[src/rtl/md5_pkg.sv]
// Shared MD5 constants and the padder state encoding.
package md5_pkg;

  localparam int unsigned MD5_BLOCK_W  = 512;
  localparam int unsigned MD5_LEN_W    = 64;
  localparam logic [7:0]  MD5_PAD_BYTE = 8'h80;
  localparam int unsigned MD5_LEN_OFS  = 56;

  typedef enum logic [1:0] {
    PAD_FILL,
    PAD_EMIT,
    PAD_EXTRA,
    PAD_DONE_EMIT
  } pad_state_e;

endpackage

[src/rtl/md5_pad.sv]
// MD5 message padder: packs a byte stream into 512-bit chunks, appends 0x80,
// zero fill and the little-endian 64-bit bit length.
module md5_pad (
  input  logic         clk,
  input  logic         reset_n,
  input  logic [7:0]   in_data,
  input  logic         in_valid,
  input  logic         in_last,
  input  logic         in_empty,
  output logic         in_ready,
  output logic [511:0] blk_data,
  output logic         blk_valid,
  output logic         blk_last,
  input  logic         blk_ready
);
  import md5_pkg::*;

  pad_state_e                 state_q, state_d;
  logic [MD5_BLOCK_W-1:0]     chunk_q, chunk_d;
  logic [5:0]                 cnt_q, cnt_d;
  logic [MD5_LEN_W-1:0]       len_q, len_d;
  logic                       xtra_q, xtra_d;
  logic                       xpad_q, xpad_d;
  logic                       run_q;
  logic                       accept;
  logic                       has_byte;
  logic [6:0]                 fill_n;

  assign accept   = (state_q == PAD_FILL) && run_q && in_valid;
  assign has_byte = !in_empty;
  // bytes in the current chunk once this beat is written (0..64)
  assign fill_n   = {1'b0, cnt_q} + {6'd0, has_byte};

  always_ff @(posedge clk or negedge reset_n) begin
    if (!reset_n) begin
      state_q <= PAD_FILL;
      chunk_q <= '0;
      cnt_q   <= '0;
      len_q   <= '0;
      xtra_q  <= 1'b0;
      xpad_q  <= 1'b0;
      run_q   <= 1'b0;
    end else begin
      state_q <= state_d;
      chunk_q <= chunk_d;
      cnt_q   <= cnt_d;
      len_q   <= len_d;
      xtra_q  <= xtra_d;
      xpad_q  <= xpad_d;
      run_q   <= 1'b1;
    end
  end

  always_comb begin
    state_d = state_q;
    chunk_d = chunk_q;
    cnt_d   = cnt_q;
    len_d   = len_q;
    xtra_d  = xtra_q;
    xpad_d  = xpad_q;
    unique case (state_q)
      PAD_FILL: begin
        if (accept) begin
          if (has_byte) begin
            chunk_d[{cnt_q, 3'b000} +: 8] = in_data;
            len_d = len_q + 64'd8;
          end
          if (in_last) begin
            cnt_d = '0;
            if (fill_n == 7'd64) begin
              state_d = PAD_EMIT;
              xtra_d  = 1'b1;
              xpad_d  = 1'b1;
            end else begin
              chunk_d[{fill_n[5:0], 3'b000} +: 8] = MD5_PAD_BYTE;
              if (fill_n < 7'(MD5_LEN_OFS)) begin
                chunk_d[MD5_LEN_OFS*8 +: MD5_LEN_W] = len_d;
                state_d = PAD_DONE_EMIT;
              end else begin
                state_d = PAD_EMIT;
                xtra_d  = 1'b1;
                xpad_d  = 1'b0;
              end
            end
          end else if (has_byte) begin
            if (cnt_q == 6'd63) begin
              cnt_d   = '0;
              state_d = PAD_EMIT;
              xtra_d  = 1'b0;
              xpad_d  = 1'b0;
            end else begin
              cnt_d = cnt_q + 6'd1;
            end
          end
        end
      end
      PAD_EMIT: begin
        if (blk_ready) begin
          // trailing chunk is built on the transfer edge so it is valid next cycle
          chunk_d = '0;
          if (xtra_q) begin
            chunk_d[MD5_LEN_OFS*8 +: MD5_LEN_W] = len_q;
            if (xpad_q) chunk_d[7:0] = MD5_PAD_BYTE;
            state_d = PAD_EXTRA;
            xtra_d  = 1'b0;
            xpad_d  = 1'b0;
          end else begin
            state_d = PAD_FILL;
          end
        end
      end
      PAD_EXTRA, PAD_DONE_EMIT: begin
        if (blk_ready) begin
          chunk_d = '0;
          cnt_d   = '0;
          len_d   = '0;
          state_d = PAD_FILL;
        end
      end
    endcase
  end

  always_comb begin
    in_ready  = 1'b0;
    blk_valid = 1'b0;
    blk_last  = 1'b0;
    unique case (state_q)
      PAD_FILL:  in_ready = run_q;
      PAD_EMIT:  blk_valid = 1'b1;
      PAD_EXTRA, PAD_DONE_EMIT: begin
        blk_valid = 1'b1;
        blk_last  = 1'b1;
      end
    endcase
  end

  assign blk_data = chunk_q;

endmodule
[config.mk]
export PLATFORM = asap7
export DESIGN_NAME = md5_pad
export DESIGN_NICKNAME = d
export VERILOG_FILES = /design/src/rtl/md5_pkg.sv /design/src/rtl/md5_pad.sv
export SDC_FILE = /design/constraint.sdc
export NUM_CORES = 1
export LEC_CHECK = 0
export BUFFER_PORTS_ARGS = -buffer_cell BUFx4_ASAP7_75t_R
export CAP_MARGIN = 15
export CORE_ASPECT_RATIO = 2
export CORE_MARGIN = 1.2
export CORE_UTILIZATION = 45
export CORNER = BC
export DETAILED_ROUTE_END_ITERATION = 6
export PLACE_DENSITY = 0.64
export SLEW_MARGIN = 20
export SYNTH_ARGS = -nofsm -noshare
export SYNTH_HDL_FRONTEND = slang
export SYNTH_SLANG_ARGS = --single-unit
export TNS_END_PERCENT = 1
[constraint.sdc]
# times in ps, capacitances in fF
create_clock -name clk -period 340 [get_ports clk]
set_input_delay 17 -clock clk [delete_from_list [all_inputs] [get_ports clk]]
set_output_delay 17 -clock clk [all_outputs]
set_load 2 [all_outputs]
# Word-level counts from Yosys, hierarchy flattened
# Index checks and enable logic that the tools add are counted.
[word_totals]
reg_bits = 587
out_inout_bits = 515
wordCells = 96
inputBits = 14
[classes]
n_addsub = 5
order_cmp = 1
eq_ne = 12
muxes = 53
n_reduce_logical = 14
n_shift = 4
[op_table]
columns = ["op", "count"]
rows = [
  ["$mux W512", 8],
  ["$pmux W512 S3", 1],
  ["$bwmux W512", 2],
  ["$shift A8 B11 Y512 const A", 2],
  ["$shiftx A8 B11 Y512", 1],
  ["$shiftx A8 B11 Y512 const A", 1],
  ["$mux W64", 5],
  ["$pmux W64 S2", 1],
  ["$add A64 B4 Y64 const B", 1],
  ["$mux W6", 5],
  ["$neg A9 Y11", 2],
  ["$mux W2", 9],
  ["$mux W1", 16],
  ["$mux W8", 2],
  ["$pmux W6 S2", 1],
  ["$ne A2 B2 Y1 const B", 4],
  ["$add A6 B1 Y7", 1],
  ["$eq A7 B7 Y1 const B", 1],
  ["$lt A7 B6 Y1 const B", 1],
  ["$reduce_and A7 Y1", 1],
  ["$add A6 B1 Y6 const B", 1],
  ["$eq A6 B6 Y1 const B", 1],
  ["$pmux W2 S3", 1],
  ["$reduce_and A3 Y1", 2],
  ["15 further kinds", 19],
]

# Depth between registers and ports, before layout
# Gate-level depths: netlist (run 1).
[depth]
ltp_word = 12
depth_mapped = 12

# Least setup slack after synthesis (run 1)
# No wires, ideal clock.
[synth_path]
path_type = "reg-to-reg"
from = "reg len_q[14]"
to = "reg chunk_q[504], in the netlist blk_data[504]"
path_stages_with_launch = 10
setup_ps = 14.7
arrival_ps = 263.3
required_time_ps = 325.3
slack_ps = 62.0
cell_sequence = "DFFASRHQNx1 OR4x1 OR5x1 BUFx2 OR3x1 BUFx2 OR3x1 AO21x1 OAI22x1 OA22x2"
[synth_via]
elab_chain_len = 7
[synth_lines]
columns = ["element", "line_no", "source"]
rows = [
  ["from (decl)", "md5_pad.sv:21", "logic [MD5_LEN_W-1:0] len_q, len_d;"],
  ["from (signal assigned)", "md5_pad.sv:47", "len_q <= len_d;"],
  ["$add A64 B4 Y64", "md5_pad.sv:66", "len_d = len_q + 64'd8;"],
  ["$mux W64", "md5_pad.sv:64", "if (has_byte) begin"],
  ["$mux W64", "md5_pad.sv:76", "if (fill_n < 7'(MD5_LEN_OFS)) begin"],
  ["$mux W512", "md5_pad.sv:70", "if (fill_n == 7'd64) begin"],
  ["$mux W512", "md5_pad.sv:68", "if (in_last) begin"],
  ["$mux W512", "md5_pad.sv:63", "if (accept) begin"],
  ["$pmux W512 S3", "md5_pad.sv:61", "unique case (state_q)"],
  ["to (signal assigned)", "md5_pad.sv:45", "chunk_q <= chunk_d;"],
  ["to (decl)", "md5_pad.sv:19", "logic [MD5_BLOCK_W-1:0] chunk_q, chunk_d;"],
]
# No other way between the ends. The select of a mux whose other input is x is not followed.
# A chain may end at the register's enable or synchronous reset.

# Final worst setup path (run 1)
[layout_path]
from = "reg cnt_q[1]"
to = "reg chunk_q[449], in the netlist blk_data[449]"
[layout_via]
elab_chain_len = 12
word_cells_on_any_way = 19
[layout_lines]
columns = ["element", "line_no", "source"]
rows = [
  ["from (decl)", "md5_pad.sv:20", "logic [5:0] cnt_q, cnt_d;"],
  ["from (signal assigned)", "md5_pad.sv:46", "cnt_q <= cnt_d;"],
  ["branches (longest 9 deep; another with $neg A9 Y11)", "-", ""],
  ["$mux W512 *", "md5_pad.sv:68", ""],
  ["$mux W512 *", "md5_pad.sv:63", ""],
  ["$pmux W512 S3 *", "md5_pad.sv:61", ""],
]
# Every way passes the cells marked *. The select of a mux whose other input is x is not followed.

==> reports/metrics.yaml, run 1 <==
fin_hold_ws_ps: 3.45
overflow: 0
cts_max_level: 1
start_kind: "flop"
hpwl_um: 12200
worstSetupStartpoint: "cnt_q[1]"
synth_warnings: 1
max_stage_delay_ps: 67
cts.sinks: 584
min_period_ps: 332
reg2reg_slack_ps: 8
fill_cells: 5684
synth_area_per_cell_sq_um: 0.139
clk_latency_ps: 78
placed_cell_area_sq_um: 550
grt_util_all_layers: 0.155
yosysSeqAreaShare: 0.473
drc: 0
synthArstFlopShare: 1.00
critical_path_class: "reg -> reg"
drt-total-wl_um: 16300
die_h_um: 48.0
period_share: 0.976
grt_max_degree: 89
power_leakage_nw: 308
drt_iter0_drc: 1213
grt_pass1_vias: 33500
worstMarginPinSlew_ps: 160
regArea_sq_um: 221
synth_flop_cell: "DFFASRHQNx1"
r2r_start: "cnt_q[1]"
crit_fanout: 11
cts_tree: "built"
power_density_nw_per_um2: 11900
gp_congestion: 0.635
ys_seq_elements: 584
r2r_cells: 8
drv_slew: 0
viasPerCell: 8.27
run_status: "completed"
ir_drop_mv: 5.83
ant_nets: 0
vias: 39500
dr.pass1.iters: 5
skew_ps: 12.6
m2_length_um: 4990
io_pins: 529
final_nets: 4430
slowest_stage: "DFFASRHQNx1"
synth_area_sq_um: 468
synth_cells: 3369
synth.distinct_cells: 42
hp-class: "in -> reg"
arrival_ps: 396
r2r_end: "blk_data[449]"
n_antenna_cell: 0
routed-wl-m4_um: 2050
grt_pass1_wl_um: 22900
design_area_sq_um: 568
root_buffer: "BUFx16f"
wl_m3_um: 8630
cts_resized: 0
endpoint_kind: "flop"
layout-drive-gt1-share: 0.314
worstSetupEndpoint: "blk_data[449]"
rows: 168
drv_cap: 0
core_area_sq_um: 1030
cts_setup_buffers: 0
slew_headroom: 0.501
cts_buffer_depth: 3
crit_chain: "AND5x2, NAND2x1, AND4x1, BUFx3, AND3x1, NOR2x1, AO21x1, AO32x1"
final_hold_viol_count: 0
portBuffers: 528
rsz0062_at_grt: "no"
die_w_um: 25.2
syn2layout_area_growth_pct: 21.4
die_area_sq_um: 1210
setup_viol: 0
start_util: 0.454
fmax_ghz: 3.01
wire_per_inst_um: 3.41
multiInputGateArea_sq_um: 202
setup_tns_ps: 0
numCtsBuffers: 27
clkTransAtPathRegs_ps: 21
crit_required_ps: 404
through the flow:
stage | instances | total power [mW] | util | setup WS, ps
after global routing | 4773 | 6.92 | 0.551 | 9.32
final | 4773 | 6.78 | 0.551 | 8.15
after CTS | 4770 | 6.73 | 0.550 | 27.2
after detailed placement | 4682 | 4.62 | 0.533 | 27.0
after floorplan | 3953 | 3.85 | - | 62.0
after global placement | 4682 | 4.61 | 0.533 | 32.9
synthesized netlist by cell type (13+ instances only):
master       number  area [sq um]
OA211x2         364          42.5
AO221x1          20          2.92
NAND2x1         265          23.2
DFFASRHQNx1     584           221
AND4x1           13          1.33
OR2x2            32          2.80
NOR2x1           58          5.07
OAI21x1          50          5.83
OA21x2           91          9.29
OR4x1            49          5.00
AND3x1          106          9.27
AO21x1          370          32.4
BUFx2           224          16.3
AND2x2          109          9.54
AOI21x1          26          3.03
BUFx3            17          1.49
INVx1           582          25.5
AO32x1          105          12.2
AOI211x1         19          3.32
XNOR2x2          18          2.89
OR3x1           108          9.45
OAI22x1          68          9.91
state kept, by name, summed over array words and instances, names as in the netlist:
signal / flops
xpad_q: 1
xtra_q: 1
run_q: 1
cnt_q: 6
state_q: 2
blk_data: 512
len_q: 61
worst min path at each step:
stage | startpoint | end | slack (ps) | depth (start not counted)
2_1_floorplan | reset_n | blk_data[0] | 0.1 | 0
3_5_place_dp | reset_n | blk_data[170] | 18 | 1
5_1_grt | in_last | xtra_q | 3 | 5
3_3_place_gp | reset_n | blk_data[170] | 19 | 1
6_report | in_last | xtra_q | 3 | 5
4_1_cts | in_last | xtra_q | 2 | 5
timing repair:
item                                   CTS  global route
hold buffers                            38             1
setup endpoints to repair                0             0
endpoints found under the hold margin  214             4
layout by cell type, fill, tap and decap left out, drive strengths merged, types with 58 or more instances in the layout:
| cell | instances |
|---|---|
| AND2 | 111 |
| OR3 | 108 |
| OAI22 | 68 |
| AO32 | 105 |
| OA21 | 91 |
| OA211 | 364 |
| TIEHI | 585 |
| BUF | 722 |
| INV | 594 |
| DFFASRHQN | 584 |
| NOR2 | 58 |
| NAND2 | 266 |
| AO21 | 370 |
| AND3 | 106 |
layer usage:
layer,vias up,part of all wire,GRT usage
M7,-,0.00037,0.000498
M1,13100,-,-
M6,2,0.00012,0.000102
M4,418,0.13,0.0433
M3,3431,0.53,0.350
M5,4,0.037,0.0359
M2,22500,0.31,0.324
power breakdown:
group          switching [mW]  total [mW]  internal, mW
sequential             0.0775        1.72          1.64
combinational            1.94        2.92         0.981
clock                   0.966        2.14          1.18
total                    2.98        6.78          3.80
cells by family (layout without fill, tap and decap cells):
logic type / after synthesis / after routing / share of synthesized area
AOI/OAI and AO/OA: 1167 / 1167 / 0.278
DFF: 584 / 584 / 0.473
and+or+nand+nor: 763 / 763 / 0.147
buffers and inverters: 834 / 1318 / 0.0955
xor gates and xnor gates: 20 / 20 / 0.00685
other: 1 / 585 / 0.0000934
cell type report:
cell class | instances | area share
multi-input combinational | 1950 | 0.356
tap | 336 | 0.0172
sequential | 584 | 0.389
clock buffer | 36 | 0.0228
inverter | 582 | 0.0448
timing repair buffer | 686 | 0.122
tie | 585 | 0.0450
clock inverter | 14 | 0.00328
critical path: cells and delay by family (launching register included):
kind / cells / cell delay, ps
AND/OR/NAND/NOR: 5 / 166
flip-flops: 1 / 67
AO/OA/AOI/OAI: 2 / 52
buffers and inverters: 1 / 28
Note: power is estimated with default switching activity, not from simulation.
==> run 2, diff against run 1 <==
--- a/config.mk
+++ b/config.mk
@@ -13,6 +13,7 @@
 export CORNER = BC
 export DETAILED_ROUTE_END_ITERATION = 6
 export PLACE_DENSITY = 0.64
+export REMOVE_ABC_BUFFERS = 1
 export SLEW_MARGIN = 20
 export SYNTH_ARGS = -nofsm -noshare
 export SYNTH_HDL_FRONTEND = slang
==> run 2 against run 1 <==
Compared with the run above: combinational power increased by 2%; core utilization increased by 0.076 points; sequential power about the same; final area increased by 0.14%; non-clock buffer count increased by 5; register-to-register slack improved by 2 ps; sequential cell count unchanged; power increased by 1.4%; routed wire length increased by 1.6%; final cell count increased by 0.13%; critical endpoint is now xtra_q; largest power group unchanged; highest routed layer unchanged.
==> reports/metrics.yaml, run 2 (synthesized netlist as in run 1, its figures left out) <==
layout_common_cells: "TIEHIx1, DFFASRHQNx1, INVx1, BUFx4, AO21x1"
regArea_sq_um: 221  # unchanged
wire_per_inst_um: 3.46  # +1.4%
rsz0062_at_grt: "no"
numCtsBuffers: 28  # +3.7%
critical_path_class: "reg -> reg"
cts_resized: 0  # unchanged
cts.sinks: 584  # unchanged
p_int_mw: 3.84  # +1.1%
final_hold_viol_count: 0  # unchanged
ant_nets: 0  # unchanged
die_area_sq_um: 1210  # unchanged
postLayoutCoreUtil: 0.552  # +0.000763
p_sw_mw: 3.03  # +1.7%
skew_ps: 9.82  # -2.80 ps
drt-total-wl_um: 16500  # +1.6%
multiInputGateArea_sq_um: 202  # unchanged
drc: 0  # unchanged
arrival_ps: 387  # -9 ps
min_period_ps: 330  # -2.12 ps
fill_cells: 5626  # -1.0%
final_nets: 4436  # +0.14%
vias: 40000  # +1.4%
cp_top_family: "simple AND/OR/NAND/NOR gates"
die_w_um: 25.2  # unchanged
die_h_um: 48.0  # unchanged
hp-class: "in -> reg"
slowest_stage: "DFFASRHQNx1"
syn2layout_area_growth_pct: 21.6
p_seq_frac: 0.250  # -0.004
grt_pass1_vias: 33900  # +1.1%
cts_buffer_depth: 3  # unchanged
switching_share: 0.441  # +0.00140
setup_tns_ps: 0  # unchanged
clk_latency_ps: 75  # -3 ps
clkTransAtPathRegs_ps: 16  # -4 ps
crit_required_ps: 398  # -6 ps
p_comb_frac: 0.432  # +0.002
path_buf_inv: 4  # +3
period_share: 0.970  # -0.00624
power_density_nw_per_um2: 12100  # +1.3%
start_kind: "flop"
slew_headroom: 0.122  # -0.379
max_stage_delay_ps: 58  # -8 ps
final_common_cell: "TIEHIx1"
portBuffers: 528  # unchanged
fmax_ghz: 3.03  # +0.64%
start_util: 0.454  # unchanged
crit_chain: "OR4x1, XNOR2x2, BUFx3, AO21x1, BUFx3, AND3x1, OA21x2, AND3x1, BUFx2, AO21x1, BUFx2"
n_antenna_cell: 0  # unchanged
worstMarginPinSlew_ps: 281  # +121 ps
cts_tree: "built"
postCtsHoldBufs: 39  # +2.6%
gp_congestion: 0.637  # +0.30%
drv_slew: 0  # unchanged
cts_max_level: 1  # unchanged
io_pins: 529  # unchanged
grt_util_all_layers: 0.158  # +0.00244
crit_fanout: 8  # -3
clkPwrFrac: 0.318  # +0.002
drt_iter0_drc: 1224  # +0.91%
viasPerCell: 8.37  # +1.2%
grt_max_degree: 106  # +19%
run_status: "completed"
dr.pass1.iters: 4  # -1
core_area_sq_um: 1030  # unchanged
drv_cap: 0  # unchanged
endpoint_kind: "flop"
hpwl_um: 12400  # +1.4%
setup_viol: 0  # unchanged
root_buffer: "BUFx16f"
grt_pass1_wl_um: 23300  # +1.6%
layout-drive-gt1-share: 0.315  # +0.000926
ir_drop_mv: 7.50  # +29%
cts_setup_buffers: 0  # unchanged
rows: 168  # unchanged
power_leakage_nw: 308  # about the same
largest_reg_flops: 512  # unchanged
overflow: 0  # unchanged
==> run 2: cell type report <==
| cell class | instances | area share |
|---|---|---|
| clock inverter | 18 | 0.00497 |
| sequential | 584 | 0.389 |
| inverter | 582 | 0.0447 |
| timing repair buffer | 691 | 0.121 |
| tap | 336 | 0.0172 |
| multi-input combinational | 1950 | 0.355 |
| clock buffer | 33 | 0.0228 |
| tie | 585 | 0.0450 |
==> run 2: worst paths after layout <==
| kind | start | endpoint | slack [ps] | cells after the start |
|---|---|---|---|---|
| min reg2reg | blk_data[483] | blk_data[483] | 39 | 1 |
| max reg2reg | cnt_q[0] | xtra_q | 10 | 11 |
| max in group asynchronous | reset_n | blk_data[314] | 180 | 6 |
| max | cnt_q[0] | xtra_q | 10 | 11 |
| min | in_data[7] | blk_data[135] | 8 | 4 |
| min in group asynchronous | reset_n | blk_data[365] | 11 | 5 |
==> run 2: power by group through the flow <==
| stage | Combinational [mW] | Clock (mW) | Sequential, mW |
|---|---|---|---|
| floorplan | 1.96 | 0 | 1.79 |
| detailed placement | 2.89 | 0 | 1.76 |
| finish | 2.97 | 2.19 | 1.72 |
| global route | 3.04 | 2.25 | 1.72 |
| CTS | 2.92 | 2.18 | 1.72 |
| global placement | 2.89 | 0 | 1.76 |
==> run 2: layer usage <==
layer | track usage | routed length, um | vias up | share of wire
M6 | 0.000205 | 6 | 6 | 0.00036
M5 | 0.0348 | 602 | 12 | 0.036
M4 | 0.0411 | 2100 | 465 | 0.13
M2 | 0.333 | 5030 | 22700 | 0.30
M1 | - | - | 13200 | -
M7 | 0.000861 | 9 | - | 0.00054
M3 | 0.356 | 8800 | 3648 | 0.53
==> run 2: worst register-to-register path: stages, from the launching register on <==
cell	delay, ps
DFFASRHQNx1	58
OR4x1	47
XNOR2x2	29
BUFx3	20
AO21x1	41
BUFx3	27
AND3x1	19
OA21x2	20
AND3x1	19
BUFx2	13
AO21x1	10
BUFx2	13
==> run 2: metrics by stage <==
step / std cells / total power [mW] / setup slack (ps) / hold WS (ps) / area, sq um
after floorplan: 3701 / 3.75 / -598 / 0.0965 / 475
after global placement: 4689 / 4.65 / 31.7 / 20.9 / 551
after detailed placement: 4689 / 4.65 / 27.5 / 21.2 / 551
after CTS: 4779 / 6.82 / 16.6 / 0.0720 / 569
after global routing: 4779 / 7.00 / 6.01 / 5.07 / 569
final: 4779 / 6.88 / 10.3 / 8.46 / 569
==> run 3, diff against run 2 <==
--- a/config.mk
+++ b/config.mk
@@ -13,6 +13,7 @@
 export CORNER = BC
 export DETAILED_ROUTE_END_ITERATION = 6
 export PLACE_DENSITY = 0.64
+export RECOVER_POWER = 100
 export REMOVE_ABC_BUFFERS = 1
 export SLEW_MARGIN = 20
 export SYNTH_ARGS = -nofsm -noshare
==> constraint.sdc (replaced) <==
# times in ps, capacitances in fF
create_clock -name clk -period 360 [get_ports clk]
set_input_delay 18 -clock clk [delete_from_list [all_inputs] [get_ports clk]]
set_output_delay 18 -clock clk [all_outputs]
set_load 2 [all_outputs]
==> run 3 against run 2 <==
Compared with the run above: die area unchanged; combinational power down 8.1%; worst hold slack worse by 2.2 ps; first-iteration DRC count down 13%; routed wire length down 1.2%; clock power down 8%; largest power group unchanged; power down 7.4%; critical path depth down 5.
==> reports/metrics.yaml, run 3 (synthesized netlist as in run 1, its figures left out) <==
min_to: "xtra_q"
power_density_nw_per_um2: 11300  # -6.6%
p_sw_mw: 2.77  # -8.5%
worstHoldPathCells: 5  # +1
vias: 39400  # -1.5%
total_power_mw: 6.37  # -7.4%
layout-drive-gt1-share: 0.310  # -0.00547
crit_top_cell: "AND2x2"
cts_setup_buffers: 0  # unchanged
dp_slack_ps: 37.3  # +9.76 ps
drc: 0  # unchanged
dp.cells: 4662  # -0.58%
p_comb_frac: 0.428  # -0.004
arrival_ps: 411  # +24 ps
fin_cells: 4751  # -0.59%
worstMarginPinSlew_ps: 252  # -29.0 ps
grt_max_degree: 69  # -35%
crit_chain: "AND5x1, NAND2x1, AND2x2, BUFx2, AND2x2, AO32x1"
start_util: 0.454  # unchanged
power_leakage_nw: 302  # -2.0%
portBuffers: 528  # unchanged
fill_cells: 5683  # +1.0%
clkTransAtPathRegs_ps: 19  # +3 ps
fmax_ghz: 2.89  # -4.7%
cts_resized: 0  # unchanged
r2r_end: "blk_data[265]"
die_area_sq_um: 1210  # unchanged
setup_viol: 0  # unchanged
cts_tree: "built"
gp_congestion: 0.631  # -0.85%
critical_path_class: "reg -> reg"
final_common_cell: "TIEHIx1"
io_pins: 529  # unchanged
crit_fanout: 22  # +14
clk_latency_ps: 75  # about the same
final_hold_viol_count: 0  # unchanged
syn2layout_area_growth_pct: 20.4
skew_ps: 12.2  # +2.36 ps
setup_tns_ps: 0  # unchanged
hp-class: "in -> reg"
grt_util_all_layers: 0.156  # -0.00217
ant_nets: 0  # unchanged
die_w_um: 25.2  # unchanged
min_period_ps: 346  # +16.3 ps
grt_pass1_vias: 33500  # -1.3%
root_buffer: "BUFx16f"
core_area_sq_um: 1030  # unchanged
slew_headroom: 0.213  # +0.0905
layout_common_cells: "TIEHIx1, DFFASRHQNx1, INVx1, BUFx4, AO21x1"
rows: 168  # unchanged
largest_reg_flops: 512  # unchanged
design_area_sq_um: 564  # -0.95%
drt-total-wl_um: 16400  # -1.2%
final_nets: 4410  # -0.59%
numCtsBuffers: 27  # -3.6%
endpoint_kind: "flop"
n_antenna_cell: 0  # unchanged
run_status: "completed"
ir_drop_mv: 5.38  # -28%
slowest_stage: "AND5x1"
viasPerCell: 8.30  # -0.88%
wire_per_inst_um: 3.44  # -0.58%
die_h_um: 48.0  # unchanged
cts_max_level: 1  # unchanged
r2r_cells: 6  # -5
drv_slew: 0  # unchanged
postCtsHoldBufs: 40  # +2.6%
period_share: 0.961  # -0.00873
drv_cap: 0  # unchanged
cts.sinks: 584  # unchanged
dr.pass1.iters: 4  # unchanged
rsz0062_at_grt: "no"
r2r_start: "cnt_q[0]"
setup_ws_ps: 14.0  # +3.75 ps
grt_pass1_wl_um: 22900  # -1.6%
p_int_mw: 3.59  # -6.6%
start_kind: "flop"
cts_buffer_depth: 3  # unchanged
drt_iter0_drc: 1063  # -13%
p_seq_frac: 0.255  # +0.005
overflow: 0  # unchanged
switching_share: 0.436  # -0.00517
clkPwrFrac: 0.317  # about the same
placed_cell_area_sq_um: 548  # -0.45%
reg2reg_slack_ps: 14  # +4 ps
crit_required_ps: 425  # +28 ps
hpwl_um: 12200  # -1.8%
max_stage_delay_ps: 58  # about the same
min_from: "in_last"
## run 3: cell count changes in the layout (fill, tap and decap cells not counted), sizes merged
cell	previous run	this run
INV	595	589
BUF	724	707
CKINVDC	5	0
## run 3: layout make-up
type,count,area (sq um),area share
clock buffer,41,13.7,0.0244
clock inverter,7,0.598,0.00106
inverter,582,25.5,0.0452
multi-input combinational,1950,202,0.358
sequential,584,221,0.393
tap,336,9.80,0.0174
tie,585,25.6,0.0454
timing repair buffer,666,65.3,0.116
## run 3: worst max path at each step
stage                     startpoint       endpoint  cells after the start
final                       cnt_q[0]  blk_data[265]                      6
after global routing        cnt_q[2]  blk_data[329]                      6
after CTS                   cnt_q[2]   blk_data[31]                      8
after detailed placement    cnt_q[2]   blk_data[31]                      8
after global placement      cnt_q[2]  blk_data[160]                      8
after floorplan           state_q[1]   blk_data[71]                      8
## run 3: worst max-delay path, delay by kind of cell, from the launching register on
kind	cells	cell delay, ps
AND/OR/NAND/NOR	4	185
flip-flops	1	56
AO/OA/AOI/OAI	1	23
buffers and inverters	1	42
## run 3: routing by layer
metal / routed length (um) / GRT usage
M4: 2010 / 0.0406
M6: 9 / 0.000818
M5: 556 / 0.0342
M2: 5070 / 0.331
M3: 8700 / 0.349
M7: 7 / 0.000317
## run 3: power by group through the flow
stage / registers [mW] / logic (mW) / clock network, mW
finish: 1.63 / 2.73 / 2.02
detailed placement: 1.67 / 2.69 / 0
CTS: 1.63 / 2.70 / 2.02
global route: 1.63 / 2.79 / 2.08
global placement: 1.67 / 2.68 / 0
floorplan: 1.69 / 1.85 / 0
## run 3: per-stage QoR
stage          hold WS [ps]   util
2_1_floorplan          1.10      -
3_3_place_gp           20.8  0.531
3_5_place_dp           19.8  0.531
4_1_cts               0.197  0.548
5_1_grt                3.52  0.547
6_report               6.29  0.547
